## src/rtl/mc_main_control.sv

```systemverilog
// Multi-cycle MIPS main control FSM with memory-ready stalls on fetch and data accesses.
// Optional addi support (opcode 001000, ADDI_WB state) is enabled by defining MC_CTRL_ADDI_EN.
module mc_main_control #(
  parameter int unsigned INIT_WAIT = 0
) (
  input  logic       clk,
  input  logic       rst_n,
  input  logic [5:0] opcode,
  input  logic       mem_ready,
  output logic       pc_write,
  output logic       pc_write_cond,
  output logic       i_or_d,
  output logic       mem_read,
  output logic       mem_write,
  output logic       ir_write,
  output logic       mem_to_reg,
  output logic       reg_dst,
  output logic       reg_write,
  output logic       alu_src_a,
  output logic [1:0] alu_src_b,
  output logic [1:0] alu_op,
  output logic [1:0] pc_source,
  output logic       instr_done,
  output logic       illegal_op,
  output logic [3:0] state
);

  localparam int unsigned CNT_W = 4;
  localparam logic [CNT_W-1:0] INIT_LAST = CNT_W'(INIT_WAIT);

  localparam logic [5:0] OP_RTYPE = 6'b000000;
  localparam logic [5:0] OP_LW    = 6'b100011;
  localparam logic [5:0] OP_SW    = 6'b101011;
  localparam logic [5:0] OP_BEQ   = 6'b000100;
  localparam logic [5:0] OP_J     = 6'b000010;
`ifdef MC_CTRL_ADDI_EN
  localparam logic [5:0] OP_ADDI  = 6'b001000;
`endif

  typedef enum logic [3:0] {
    S_INIT      = 4'd0,
    S_FETCH     = 4'd1,
    S_DECODE    = 4'd2,
    S_MEM_ADDR  = 4'd3,
    S_MEM_READ  = 4'd4,
    S_MEM_WB    = 4'd5,
    S_MEM_WRITE = 4'd6,
    S_EXECUTE   = 4'd7,
    S_R_WB      = 4'd8,
    S_BRANCH    = 4'd9,
    S_JUMP      = 4'd10,
    S_ILLEGAL   = 4'd11,
    S_ADDI_WB   = 4'd12
  } state_t;

  state_t           state_q, state_d;
  logic [5:0]       op_q;
  logic [CNT_W-1:0] init_cnt_q;

  // State register
  always_ff @(posedge clk or negedge rst_n) begin
    if (!rst_n) state_q <= S_INIT;
    else        state_q <= state_d;
  end

  // Opcode held from DECODE so MEM_ADDR can pick the access type
  always_ff @(posedge clk or negedge rst_n) begin
    if (!rst_n)                   op_q <= 6'd0;
    else if (state_q == S_DECODE) op_q <= opcode;
  end

  // Post-reset idle counter
  always_ff @(posedge clk or negedge rst_n) begin
    if (!rst_n)                                            init_cnt_q <= '0;
    else if (state_q == S_INIT && init_cnt_q != INIT_LAST) init_cnt_q <= init_cnt_q + CNT_W'(1);
    else                                                   init_cnt_q <= '0;
  end

  assign state = 4'(state_q);

  // Next-state and output decode
  always_comb begin
    state_d       = state_q;
    pc_write      = 1'b0;
    pc_write_cond = 1'b0;
    i_or_d        = 1'b0;
    mem_read      = 1'b0;
    mem_write     = 1'b0;
    ir_write      = 1'b0;
    mem_to_reg    = 1'b0;
    reg_dst       = 1'b0;
    reg_write     = 1'b0;
    alu_src_a     = 1'b0;
    alu_src_b     = 2'b00;
    alu_op        = 2'b00;
    pc_source     = 2'b00;
    instr_done    = 1'b0;
    illegal_op    = 1'b0;

    case (state_q)
      S_INIT: begin
        if (init_cnt_q == INIT_LAST) state_d = S_FETCH;
      end
      S_FETCH: begin
        mem_read  = 1'b1;
        alu_src_b = 2'b01;
        ir_write  = mem_ready;
        pc_write  = mem_ready;
        if (mem_ready) state_d = S_DECODE;
      end
      S_DECODE: begin
        alu_src_b = 2'b11;
        case (opcode)
          OP_LW, OP_SW: state_d = S_MEM_ADDR;
`ifdef MC_CTRL_ADDI_EN
          OP_ADDI:      state_d = S_MEM_ADDR;
`endif
          OP_RTYPE:     state_d = S_EXECUTE;
          OP_BEQ:       state_d = S_BRANCH;
          OP_J:         state_d = S_JUMP;
          default:      state_d = S_ILLEGAL;
        endcase
      end
      S_MEM_ADDR: begin
        alu_src_a = 1'b1;
        alu_src_b = 2'b10;
        case (op_q)
          OP_LW:   state_d = S_MEM_READ;
          OP_SW:   state_d = S_MEM_WRITE;
`ifdef MC_CTRL_ADDI_EN
          OP_ADDI: state_d = S_ADDI_WB;
`endif
          default: state_d = S_FETCH;
        endcase
      end
      S_MEM_READ: begin
        mem_read = 1'b1;
        i_or_d   = 1'b1;
        if (mem_ready) state_d = S_MEM_WB;
      end
      S_MEM_WB: begin
        reg_write  = 1'b1;
        mem_to_reg = 1'b1;
        instr_done = 1'b1;
        state_d    = S_FETCH;
      end
      S_MEM_WRITE: begin
        mem_write  = 1'b1;
        i_or_d     = 1'b1;
        instr_done = mem_ready;
        if (mem_ready) state_d = S_FETCH;
      end
      S_EXECUTE: begin
        alu_src_a = 1'b1;
        alu_op    = 2'b10;
        state_d   = S_R_WB;
      end
      S_R_WB: begin
        reg_write  = 1'b1;
        reg_dst    = 1'b1;
        instr_done = 1'b1;
        state_d    = S_FETCH;
      end
      S_BRANCH: begin
        alu_src_a     = 1'b1;
        alu_op        = 2'b01;
        pc_write_cond = 1'b1;
        pc_source     = 2'b01;
        instr_done    = 1'b1;
        state_d       = S_FETCH;
      end
      S_JUMP: begin
        pc_write   = 1'b1;
        pc_source  = 2'b10;
        instr_done = 1'b1;
        state_d    = S_FETCH;
      end
      S_ILLEGAL: begin
        illegal_op = 1'b1;
        state_d    = S_FETCH;
      end
`ifdef MC_CTRL_ADDI_EN
      S_ADDI_WB: begin
        reg_write  = 1'b1;
        instr_done = 1'b1;
        state_d    = S_FETCH;
      end
`endif
      default: state_d = S_FETCH;
    endcase
  end

endmodule
```

## config.mk

```make
export PLATFORM = asap7
export DESIGN_NAME = mc_main_control
export DESIGN_NICKNAME = d
export VERILOG_FILES = /design/src/rtl/mc_main_control.sv
export SDC_FILE = /design/constraint.sdc
export NUM_CORES = 1
export LEC_CHECK = 0
export ABC_CLOCK_PERIOD_IN_PS = 800
export BUFFER_PORTS_ARGS = -buffer_cell BUFx3_ASAP7_75t_R
export CELL_PAD_IN_SITES_DETAIL_PLACEMENT = 0
export CELL_PAD_IN_SITES_GLOBAL_PLACEMENT = 1
export CORE_MARGIN = 2
export CORE_UTILIZATION = 44
export CORNER = WC
export DETAILED_ROUTE_END_ITERATION = 12
export PLACE_DENSITY_LB_ADDON = 0.1
export SLEW_MARGIN = 20
export SYNTH_ARGS = -nofsm -noshare
export SYNTH_HDL_FRONTEND = slang
export SYNTH_SLANG_ARGS = --single-unit
```

## constraint.sdc

```tcl
# times in ps, capacitances in fF
create_clock -name clk -period 800 [get_ports clk]
set_input_delay 80 -clock clk [delete_from_list [all_inputs] [get_ports clk]]
set_output_delay 80 -clock clk [all_outputs]
set_load 1 [all_outputs]
```

---- After elaboration in Yosys (flattened, before gate mapping) ----
Cells that the tools add are included.
word-level totals
  register bits after elaboration ......... 14
  latch bits .............................. 0
  RAM bits ................................ 0
  bits in read-only memories .............. 0
  input port bits ......................... 9
  output and inout bits ................... 22
  logic and storage cells ................. 60
  memories ................................ 0
cells by class
  add/subtract/negate cells ............... 1
  $mul .................................... 0
  divide/modulo/power cells ............... 0
  $lt $le $gt $ge ......................... 0
  equality and inequality tests ........... 21
  shifts and indexed selects .............. 0
  muxes and demuxes ....................... 23
  bitwise gates (word level) .............. 0
  reductions and logical operators ........ 12
operators by type and width
  operator                                        count
  one-hot mux 4 bit (7 select lines)              1
  == test 6 bit (second input constant)           4
  two-way mux 4 bit                               5
  == test 4 x 3 -> 1 bit (second input constant)  4
  == test 4 bit (second input constant)           4
  one-hot mux 4 bit (4 select lines)              1
  two-way mux 1 bit                               10
  == test 4 x 2 -> 1 bit (second input constant)  2
  zero test 4 bit                                 2
  one-hot mux 2 bit (2 select lines)              2
  OR reduction 2 bit                              4
  == test 6 x 2 -> 1 bit (second input constant)  1
  == test 6 x 3 -> 1 bit (second input constant)  1
  zero test 6 bit                                 1
  != test 2 bit (second input constant)           3
  one-hot mux 2 bit (3 select lines)              1
  one-hot mux 3 bit (2 select lines)              1
  adder 4 x 1 -> 4 bit (second input constant)    1
  == test 4 x 1 -> 1 bit (second input constant)  1
  one-hot mux 1 bit (2 select lines)              2
  AND reduction 4 bit                             1
  nonzero test 4 bit                              1
  OR reduction 4 bit                              1
  OR reduction 3 bit                              1
  other kinds (2)                                 2

---- Longest topological paths before layout ----
Gate-level depths: netlist (run 1).
  depth after elaboration ................. 4
  gate-level depth with buffers ........... 6
  depth with buffers taken out ............ 5

---- Least setup slack after synthesis (run 1) ----
No wires, ideal clock.
  path kind ............................... flip-flop to output port
  from .................................... reg state_q[1], in the netlist state[1]
  to ...................................... out alu_src_b[0]
  arrival time ............................ 299.8 ps
  data required time ...................... 720.0 ps
  setup slack ............................. 420.2 ps
  cell stages (with the launch flop) ...... 6
  buffers on the path ..................... 1
  path through ............................ DFFASRHQNx1 > INVx2 > AND2x2 > AND3x4 > BUFx6f > OR2x2
on the way
  cells in the longest elaborated chain, start to end .. 2
  elaborated cells on any way between the ends .. 4
  classes of those cells .................. 3 x eq/ne; 1 x mux
ends and longest elaborated chain
  item                                                                     line  source
  from (decl)                                                              56    state_t state_q, state_d;
  from (signal assigned)                                                   63    else state_q <= state_d;
  == test 4 x 2 -> 1 bit / == test 4 x 1 -> 1 bit (equally long branches)  100   case (state_q)
  one-hot mux 2 bit (3 select lines) (*)                                   100
  to (decl)                                                                20    output logic [1:0] alu_src_b,
Every way passes the cells marked *; elsewhere a longest branch is shown, timed or not.

---- Worst setup path in the final report (run 1) ----
Same ends and word-level chain as after synthesis.

==> results of run 1 <==
sequential cells by signal, summed over array words and instances, names as in the netlist:
name	count
state	4
op_q	6
init_cnt_q	4
area by class of cell:
class	instances	area [µm²]	share of cell area [%]
inverter	11	0.5395	2.875
tap	42	1.225	6.527
multi-input combinational	81	8.238	43.90
sequential	14	5.307	28.28
tie	14	0.6124	3.263
timing repair buffer	30	2.624	13.99
clock buffer	3	0.2187	1.165
logic make-up after synthesis:
kind of cell	count (synthesis)
other	1
buffers and inverters	18
and+or+nand+nor	52
DFF	14
xor gates and xnor gates	3
AOI/OAI and AO/OA	26
metal layers:
layer | vias up | GRT usage [%] | routed length, µm | share of wire, %
M4 | 10 | 1.939 | 28 | 8.6
M5 | 0 | 1.511 | 11 | 3.4
M7 | - | 0 | 0 | 0
M2 | 621 | 9.493 | 151 | 46
M6 | 0 | 0 | 0 | 0
M3 | 54 | 6.773 | 134 | 41
M1 | 453 | - | - | -
how the worst min path moves through the flow:
| stage | endpoint | slack [ps] | cells past startpoint | from |
|---|---|---|---|---|
| 2_1_floorplan | init_cnt_q[0] | 52 | 0 | rst_n |
| 3_3_place_gp | state[2] | 86 | 1 | rst_n |
| 3_5_place_dp | state[2] | 86 | 1 | rst_n |
| 4_1_cts | state[2] | 11 | 1 | rst_n |
| 5_1_grt | state[2] | 7 | 1 | rst_n |
| 6_report | state[2] | 10 | 1 | rst_n |
where the power goes:
group	switching (mW)	internal, mW
registers	0.0120	0.0220
clock network	0.00486	0.00302
logic	0.0285	0.0390
total	0.0454	0.0640
cell usage in the layout (no fill, tap or decap), drive strengths merged, types with 2 or more instances in the layout:
master     synthesis  final
OR4                3      3
NOR2               8      8
OR2                2      2
OA21               5      5
BUF                7     33
AND3              13     13
XOR2               3      3
AO21              12     12
AND4               3      3
OAI21              4      4
INV               11     11
NAND2              4      4
AND2              13     13
DFFASRHQN         14     14
OR3                4      4
TIEHI              1     14
per-stage QoR:
step           util, %  area, µm²  total power, mW
4_1_cts          57.28      18.76           0.1107
3_3_place_gp     56.61      18.55           0.1025
6_report         57.28      18.76           0.1096
2_1_floorplan        -      15.54          0.08682
5_1_grt          57.28      18.76           0.1149
3_5_place_dp     56.61      18.55           0.1029
==> run_results.csv, run 1 <==
group,metric,value,unit
outcome,status,"finished clean",
floorplan,coreArea,32.76,µm²
flow_run,drv_cap,0,
setup_path,r2r-start,"state[1]",
cts,ctsHtreeMaxLevel,1,
setup_path,reg2reg_depth,5,
cts,cts-resized-gates,0,
final_layout,nFillCells,192,
sta,hold_violations,0,
setup_path,path_depth,5,
sta,rsz0062_at_grt,"no",
placed_design,io_buffer_count,30,
power,powerDensity,5841,nW/µm²
sta,setup_ws,253.6,ps
sta,finalSetupViolCount,0,
detailed_routing,drt_iter0_markers,9,
placed_design,dpl_worst_slack,327.6,ps
setup_path,slowest_stage,"DFFASRHQNx1",
sta,hold_slack,9.860,ps
sta,fin_crit_sh,68.30,%
yosys,yosysMostFrequentCell,"DFFASRHQNx1",
yosys,synth_compound_area_share,18.70,%
yosys,synth_area,14.97,µm²
sta,finalSetupTns,0,ps
global_route,grt_pass1_vias,1040,
setup_path,cp.required,720,ps
yosys,synth_top_area_share,35.44,%
sta,period_needed,546.4,ps
yosys,synth_seq_cells,14,
detailed_routing,drc,0,
yosys,synth_fa_ha_area_share,0,%
setup_path,startpoint,"state[1]",
yosys,synth_area_leader_cell,"DFFASRHQNx1",
yosys,synth_comb_area_leader,"simple AND/OR/NAND/NOR gates",
detailed_routing,ant_nets,0,
yosys,synth-main-ff-cell,"DFFASRHQNx1",
yosys,yosys_warnings,1,
final_layout,drive_above_1_share,43.79,%
cts,ctsHoldBuffers,0,
setup_path,cp_cell_sequence,"INVx2, AND2x2, AND3x4, OR2x2, BUFx3",
yosys,synth-async-reset-ratio,100.0,%
setup_path,cp_max_fo,14,
min_path,hp-class,"in2async",
cts,cts.clk_slew.worst_paths,38,ps
global_route,grt-ovfl-total,0,
setup_path,crit_type,"reg2out",
yosys,syn_inst,114,
yosys,synth-simple-area-share,33.11,%
setup_path,worstPathArrival,466,ps
global_route,grt_first_pass_wirelength,502,µm
yosys,postSynthAreaPerCell,0.1314,µm²
sta,report.final.slew_viol_count,0,
setup_path,crit_end,"alu_src_b[0]",
floorplan,die_h,9.833,µm
yosys,synthTopCellsByArea,"DFFASRHQNx1 35%, AND2x2 7.6%, AND3x1 7.0%",
yosys,synth-xor-area-share,3.213,%
cts,cts_tree,"done",
detailed_routing,routed_via_density,5.836,
yosys,ys_seq_area_share,35.44,%
floorplan,placementRows,21,
detailed_routing,vias,1138,
floorplan,die_area,96.69,µm²
placed_design,dp.cells,192,
setup_path,cp_slowest_stage_delay,167,ps
floorplan,num_io_pins,31,
yosys,netlist_top_cells_count,"14 x DFFASRHQNx1, 13 x AND2x2, 12 x AND3x1, 12 x AO21x1, 8 x NOR2x1",
final_layout,antennaDiodeCount,0,
global_route,grt_max_degree,15,
cts,clock_latency,61,ps
sta,slew_headroom,35.44,%
floorplan,fp.dieW,9.833,µm
cts,cts_made_buffers,3,
setup_path,critPathTopFamily,"flip-flops",
cts,clk_path_buf_depth,2,
power,peakVddDrop,0.003882,V
final_layout,syn2layout_area_growth,25.31,%
sta,max_freq,1830,MHz
setup_path,rr_endpoint,"state[2]",
power,p_leak,225.2,nW
detailed_routing,wl,326,µm
detailed_routing,wire_per_inst,1.672,µm
yosys,synth_cell_types,31,
final_layout,final_cells,195,
global_route,grt_use_total,3.993,%
setup_path,rrSetupSlack,383,ps
setup_path,endpoint_kind,"output port",
detailed_routing,drt_pass1_iterations,2,
sta,max_slew.worst_pin.slew,206.6,ps
final_layout,nets,164,
placed_design,finalWeightedCongestion,0.4905,
setup_path,path_buf_inv,2,
cts,cts_sinks,14,
floorplan,start_util,45.71,%
cts,root_buffer,"BUFx2",
placed_design,dp_hpwl,266.8,µm
cts,post-cts-setup-buffers,0,
sta,fin_skew,4.729,ps
setup_path,worstSetupStartpointType,"flop",
Note: power is estimated with default switching activity, not from simulation.
==> run 2: changes to the inputs <==
ABC_CLOCK_PERIOD_IN_PS = 470   (was 800)
CORE_UTILIZATION = 37   (was 44)
clock period = 470 ps   (was 800 ps; I/O delays follow)
==> run 2 against run 1 <==
Net effect: non-clock buffer count up 11; count of clock-buffer cells in the layout up 1; die area up 11%; sequential share of layout area down 1.5 points; clock skew up 0.13 ps; utilization down 4.0 points; clock power up 150%; cell count up 7.2%; combinational power up 92%; power up 81%.
==> run_results.csv, run 2 (synthesized netlist as in run 1, its figures left out) <==
group,metric,value,unit
global_route,grt_first_pass_wirelength,558,µm
setup_path,crit_type,"reg2out",
placed_design,io_buffer_count,30,
cts,cts.clk_slew.worst_paths,40,ps
detailed_routing,wire_per_inst,1.651,µm
cts,ctsHtreeMaxLevel,1,
setup_path,slowest_stage,"DFFASRHQNx1",
min_path,hold_depth,2,
global_route,grt_pass1_vias,1129,
setup_path,crit_top_cell,"AND2x2",
final_layout,final_util,53.25,%
sta,finalSetupTns,0,ps
placed_design,dp_hpwl,283.2,µm
final_layout,final_cells,209,
flow_run,drv_cap,0,
sta,slew_headroom,58.87,%
final_layout,finalInstanceArea,19.81,µm²
floorplan,die_h,10.36,µm
final_layout,drive_above_1_share,47.88,%
detailed_routing,drt_iter0_markers,9,
cts,cts_tree,"done",
floorplan,fp.dieW,10.36,µm
global_route,grt_use_total,3.900,%
floorplan,placementRows,22,
min_path,hold_start,"opcode[3]",
sta,rsz0062_at_grt,"no",
final_layout,final_common_cell,"BUFx3",
power,p_leak,240.5,nW
sta,period_needed,442.7,ps
final_layout,nets,175,
setup_path,r2r-start,"state[1]",
final_layout,final_cell_mix,"31 x BUFx3, 14 x DFFASRHQNx1, 14 x TIEHIx1",
detailed_routing,drt_pass1_iterations,2,
outcome,status,"finished clean",
sta,setup_ws,27.26,ps
setup_path,rrSetupSlack,81,ps
cts,cts_sinks,14,
detailed_routing,routed_via_density,5.722,
placed_design,finalWeightedCongestion,0.5160,
setup_path,cp_slowest_stage_delay,126,ps
power,peakVddDrop,0.002183,V
sta,max_freq,2259,MHz
placed_design,placed_cell_area,18.91,µm²
final_layout,regMostFlops,"op_q",
sta,fin_skew,4.862,ps
floorplan,coreArea,37.21,µm²
setup_path,worstSetupStartpointType,"flop",
sta,fin_crit_sh,94.20,%
sta,finalSetupViolCount,0,
sta,hold_violations,0,
sta,hold_slack,11.63,ps
cts,cts-resized-gates,0,
setup_path,rr_endpoint,"state[2]",
detailed_routing,ant_nets,0,
cts,clock_latency,62,ps
cts,clk_path_buf_depth,2,
floorplan,die_area,107.4,µm²
final_layout,antennaDiodeCount,0,
sta,max_slew.worst_pin.slew,131.6,ps
global_route,grt_max_degree,14,
min_path,hold_end,"op_q[3]",
floorplan,start_util,40.24,%
detailed_routing,vias,1196,
sta,report.final.slew_viol_count,0,
detailed_routing,wl,345,µm
setup_path,cp_cell_sequence,"INVx2, AND2x2, AND3x1, AND2x2, BUFx3",
min_path,hp-class,"in2reg",
global_route,grt-ovfl-total,0,
setup_path,cp_max_fo,8,
setup_path,reg2reg_depth,6,
setup_path,cp.required,423,ps
placed_design,dpl_worst_slack,81.46,ps
cts,cts_made_buffers,3,
power,powerDensity,10000,nW/µm²
final_layout,largest_reg_flops,6,
placed_design,dp.cells,198,
cts,root_buffer,"BUFx2",
power,p_total,198.2,µW
setup_path,endpoint_kind,"output port",
floorplan,num_io_pins,31,
setup_path,worstPathArrival,396,ps
final_layout,syn2layout_area_growth,32.32,%
detailed_routing,drc,0,
## run 2: changes by cell type in the layout (fill, tap and decap cells not counted)
cell / delta
BUFx8: +1
BUFx2: +10
BUFx3: +1
## run 2: how the worst max path moves through the flow
stage | from | endpoint | cells past startpoint
floorplan | state[2] | state[1] | 4
finish | state[0] | ir_write | 5
detailed placement | state[2] | reg_write | 5
global placement | state[2] | reg_write | 5
CTS | state[2] | reg_write | 5
global route | state[0] | pc_write | 5
## run 2: repair_timing
action                     4_1_cts  5_1_grt
setup endpoints to repair        0        3
hold buffers                     3        0
setup buffers                    0        4
hold endpoints to repair        14        0
## run 2: routing by layer
| layer | vias up | wire length, µm | GRT usage, % |
|---|---|---|---|
| M2 | 642 | 152 | 8.828 |
| M6 | 0 | 0 | 0 |
| M5 | 0 | 7 | 1.100 |
| M1 | 476 | - | - |
| M3 | 68 | 151 | 7.201 |
| M7 | - | 0 | 0 |
| M4 | 10 | 32 | 1.883 |
## run 2: final cells by class
class | count | area (µm²)
fill | 230 | 17.39
multi-input combinational | 81 | 8.238
sequential | 14 | 5.307
timing repair buffer | 41 | 3.441
tap | 44 | 1.283
tie | 14 | 0.6124
inverter | 11 | 0.5395
clock buffer | 4 | 0.3937
## run 2: power by group
part	leakage, nW	switching [mW]	internal [mW]
clock network	6.13	0.00886	0.0107
registers	30.1	0.0113	0.0373
logic	204	0.0590	0.0707
## run 2: worst max-delay path: cells and delay by family, from the launching register on
kind	cells	cell delay, ps
and+or+nand+nor	3	134
buffers and inverters	2	73
DFF	1	126
==> run 3: changes to the inputs <==
CELL_PAD_IN_SITES_DETAIL_PLACEMENT = not set   (was 0)
CELL_PAD_IN_SITES_GLOBAL_PLACEMENT = not set   (was 1)
CORE_UTILIZATION = 48   (was 37)
PLACE_DENSITY = 0.77   (was not set)
PLACE_DENSITY_LB_ADDON = not set   (was 0.1)
==> run 3 against run 2 <==
Net effect: cell count fell by 0.96%; worst setup slack got worse by 9.2 ps; non-clock buffer count rose by 3; clock power fell by 31%; die area fell by 14%; global-route usage rose by 0.56 points; sequential share of layout area did not move; combinational power rose by 8%; power rose by 0.68%; critical endpoint unchanged; largest power group unchanged; highest routed layer unchanged.
==> run_results.csv, run 3 (synthesized netlist as in run 1, its figures left out) <==
group,metric,value,unit
detailed_routing,wl,337,µm
detailed_routing,drt_pass1_iterations,2,
power,p_int,118.6,µW
sta,setup_ws,18.03,ps
placed_design,dp_hpwl,276.1,µm
cts,clock_latency,62,ps
sta,report.final.slew_viol_count,0,
power,p_switching,80.73,µW
final_layout,final_common_cell,"BUFx3",
placed_design,dpl_worst_slack,74.27,ps
detailed_routing,ant_nets,0,
detailed_routing,wl_m4,32,µm
setup_path,slowest_stage,"DFFASRHQNx1",
min_path,hp-class,"in2async",
power,peakVddDrop,0.005623,V
floorplan,die_area,91.87,µm²
setup_path,worstPathArrival,405,ps
setup_path,cp.required,423,ps
sta,hold_slack,0.8487,ps
detailed_routing,vias,1198,
global_route,grt-ovfl-total,0,
flow_run,drv_cap,0,
sta,rsz0062_at_grt,"no",
setup_path,crit_top_cell,"AND2x2",
cts,cts_made_buffers,3,
power,comb_power_share,70.5,%
cts,cts_tree,"done",
final_layout,regMostFlops,"op_q",
cts,cts.clk_slew.worst_paths,38,ps
sta,period_needed,452.0,ps
setup_path,path_depth,5,
floorplan,placementRows,20,
sta,fin_skew,4.678,ps
detailed_routing,wl_m3,145,µm
final_layout,largest_reg_flops,6,
floorplan,num_io_pins,31,
sta,fin_crit_sh,96.16,%
cts,root_buffer,"BUFx2",
setup_path,reg2reg_depth,4,
detailed_routing,routed_via_density,5.787,
setup_path,path_buf_inv,2,
setup_path,cp_slowest_stage_delay,118,ps
setup_path,crit_end,"ir_write",
sta,max_freq,2213,MHz
detailed_routing,drt_iter0_markers,15,
global_route,grt_pass1_vias,1095,
global_route,grt_use_total,4.461,%
detailed_routing,top_layer,"M5",
power,p_total,199.5,µW
cts,cts-resized-gates,0,
sta,hold_violations,0,
detailed_routing,m2_length,147,µm
setup_path,worstSetupStartpointType,"flop",
final_layout,syn2layout_area_growth,32.32,%
final_layout,final_cell_mix,"31 x BUFx3, 15 x BUFx2, 14 x DFFASRHQNx1, 14 x TIEHIx1, 13 x AND2x2",
setup_path,endpoint_kind,"output port",
cts,cts_sinks,14,
global_route,grt_first_pass_wirelength,523,µm
setup_path,critPathTopFamily,"simple AND/OR/NAND/NOR gates",
final_layout,finalInstanceArea,19.81,µm²
setup_path,startpoint,"state[1]",
detailed_routing,wire_per_inst,1.628,µm
power,p_leak,242.8,nW
setup_path,cp_max_fo,10,
sta,max_slew.worst_pin.slew,106.5,ps
sta,finalSetupTns,0,ps
floorplan,die_h,9.585,µm
outcome,status,"finished clean",
power,switching_share,40.46,%
floorplan,fp.dieW,9.585,µm
sta,slew_headroom,66.73,%
sta,finalSetupViolCount,0,
setup_path,cp_cell_sequence,"BUFx2, AND2x2, AND3x1, AND2x2, BUFx3",
final_layout,nets,178,
power,powerDensity,10070,nW/µm²
setup_path,r2r-start,"state[2]",
final_layout,antennaDiodeCount,0,
detailed_routing,drc,0,
placed_design,placed_cell_area,18.71,µm²
final_layout,drive_above_1_share,48.50,%
placed_design,finalWeightedCongestion,0.4788,
cts,clk_path_buf_depth,2,
global_route,grt_max_degree,15,
setup_path,crit_type,"reg2out",
setup_path,rrSetupSlack,99,ps
floorplan,start_util,50.34,%
cts,ctsHtreeMaxLevel,1,
power,power_frac_seq,22.7,%
placed_design,io_buffer_count,30,
floorplan,coreArea,29.74,µm²
setup_path,rr_endpoint,"state[1]",
power,clockPowerShare,6.7,%
run 3: worst min-delay path by stage:
stage	slack [ps]	cells after the start	endpoint
final	0.8	2	state[0]
after CTS	0.7	2	op_q[5]
after floorplan	19	0	init_cnt_q[0]
after global placement	52	1	init_cnt_q[0]
after global routing	0.5	2	op_q[3]
after detailed placement	54	1	state[1]
run 3: metrics by stage:
| stage | cells | utilization (%) |
|---|---|---|
| CTS | 197 | 63.87 |
| floorplan | 127 | - |
| finish | 207 | 66.62 |
| global placement | 193 | 62.89 |
| detailed placement | 193 | 62.89 |
| global route | 207 | 66.62 |
run 3: per-layer routing:
layer | vias up | track usage (%)
M1 | 481 | -
M2 | 639 | 10.37
M3 | 68 | 7.742
M4 | 10 | 2.115
M5 | 0 | 1.778
M6 | 0 | 0
M7 | - | 0
run 3: final cells by class:
| cell class | instances | area, µm² |
|---|---|---|
| inverter | 11 | 0.5395 |
| sequential | 14 | 5.307 |
| fill | 174 | 9.929 |
| multi-input combinational | 81 | 8.238 |
| tap | 40 | 1.166 |
| timing repair buffer | 44 | 3.732 |
| clock buffer | 3 | 0.2187 |
| tie | 14 | 0.6124 |
run 3: power groups by stage:
stage               logic, mW  clock network [mW]  registers [mW]
global route            0.148              0.0146          0.0459
finish                  0.141              0.0134          0.0454
floorplan               0.100                   0          0.0477
detailed placement      0.124                   0          0.0531
global placement        0.123                   0          0.0529
CTS                     0.125              0.0139          0.0525
run 3: what timing repair did:
action,in CTS,in global routing
setup endpoints to repair,0,5
hold buffers,1,0
setup buffers,0,10
hold endpoints to repair,14,0
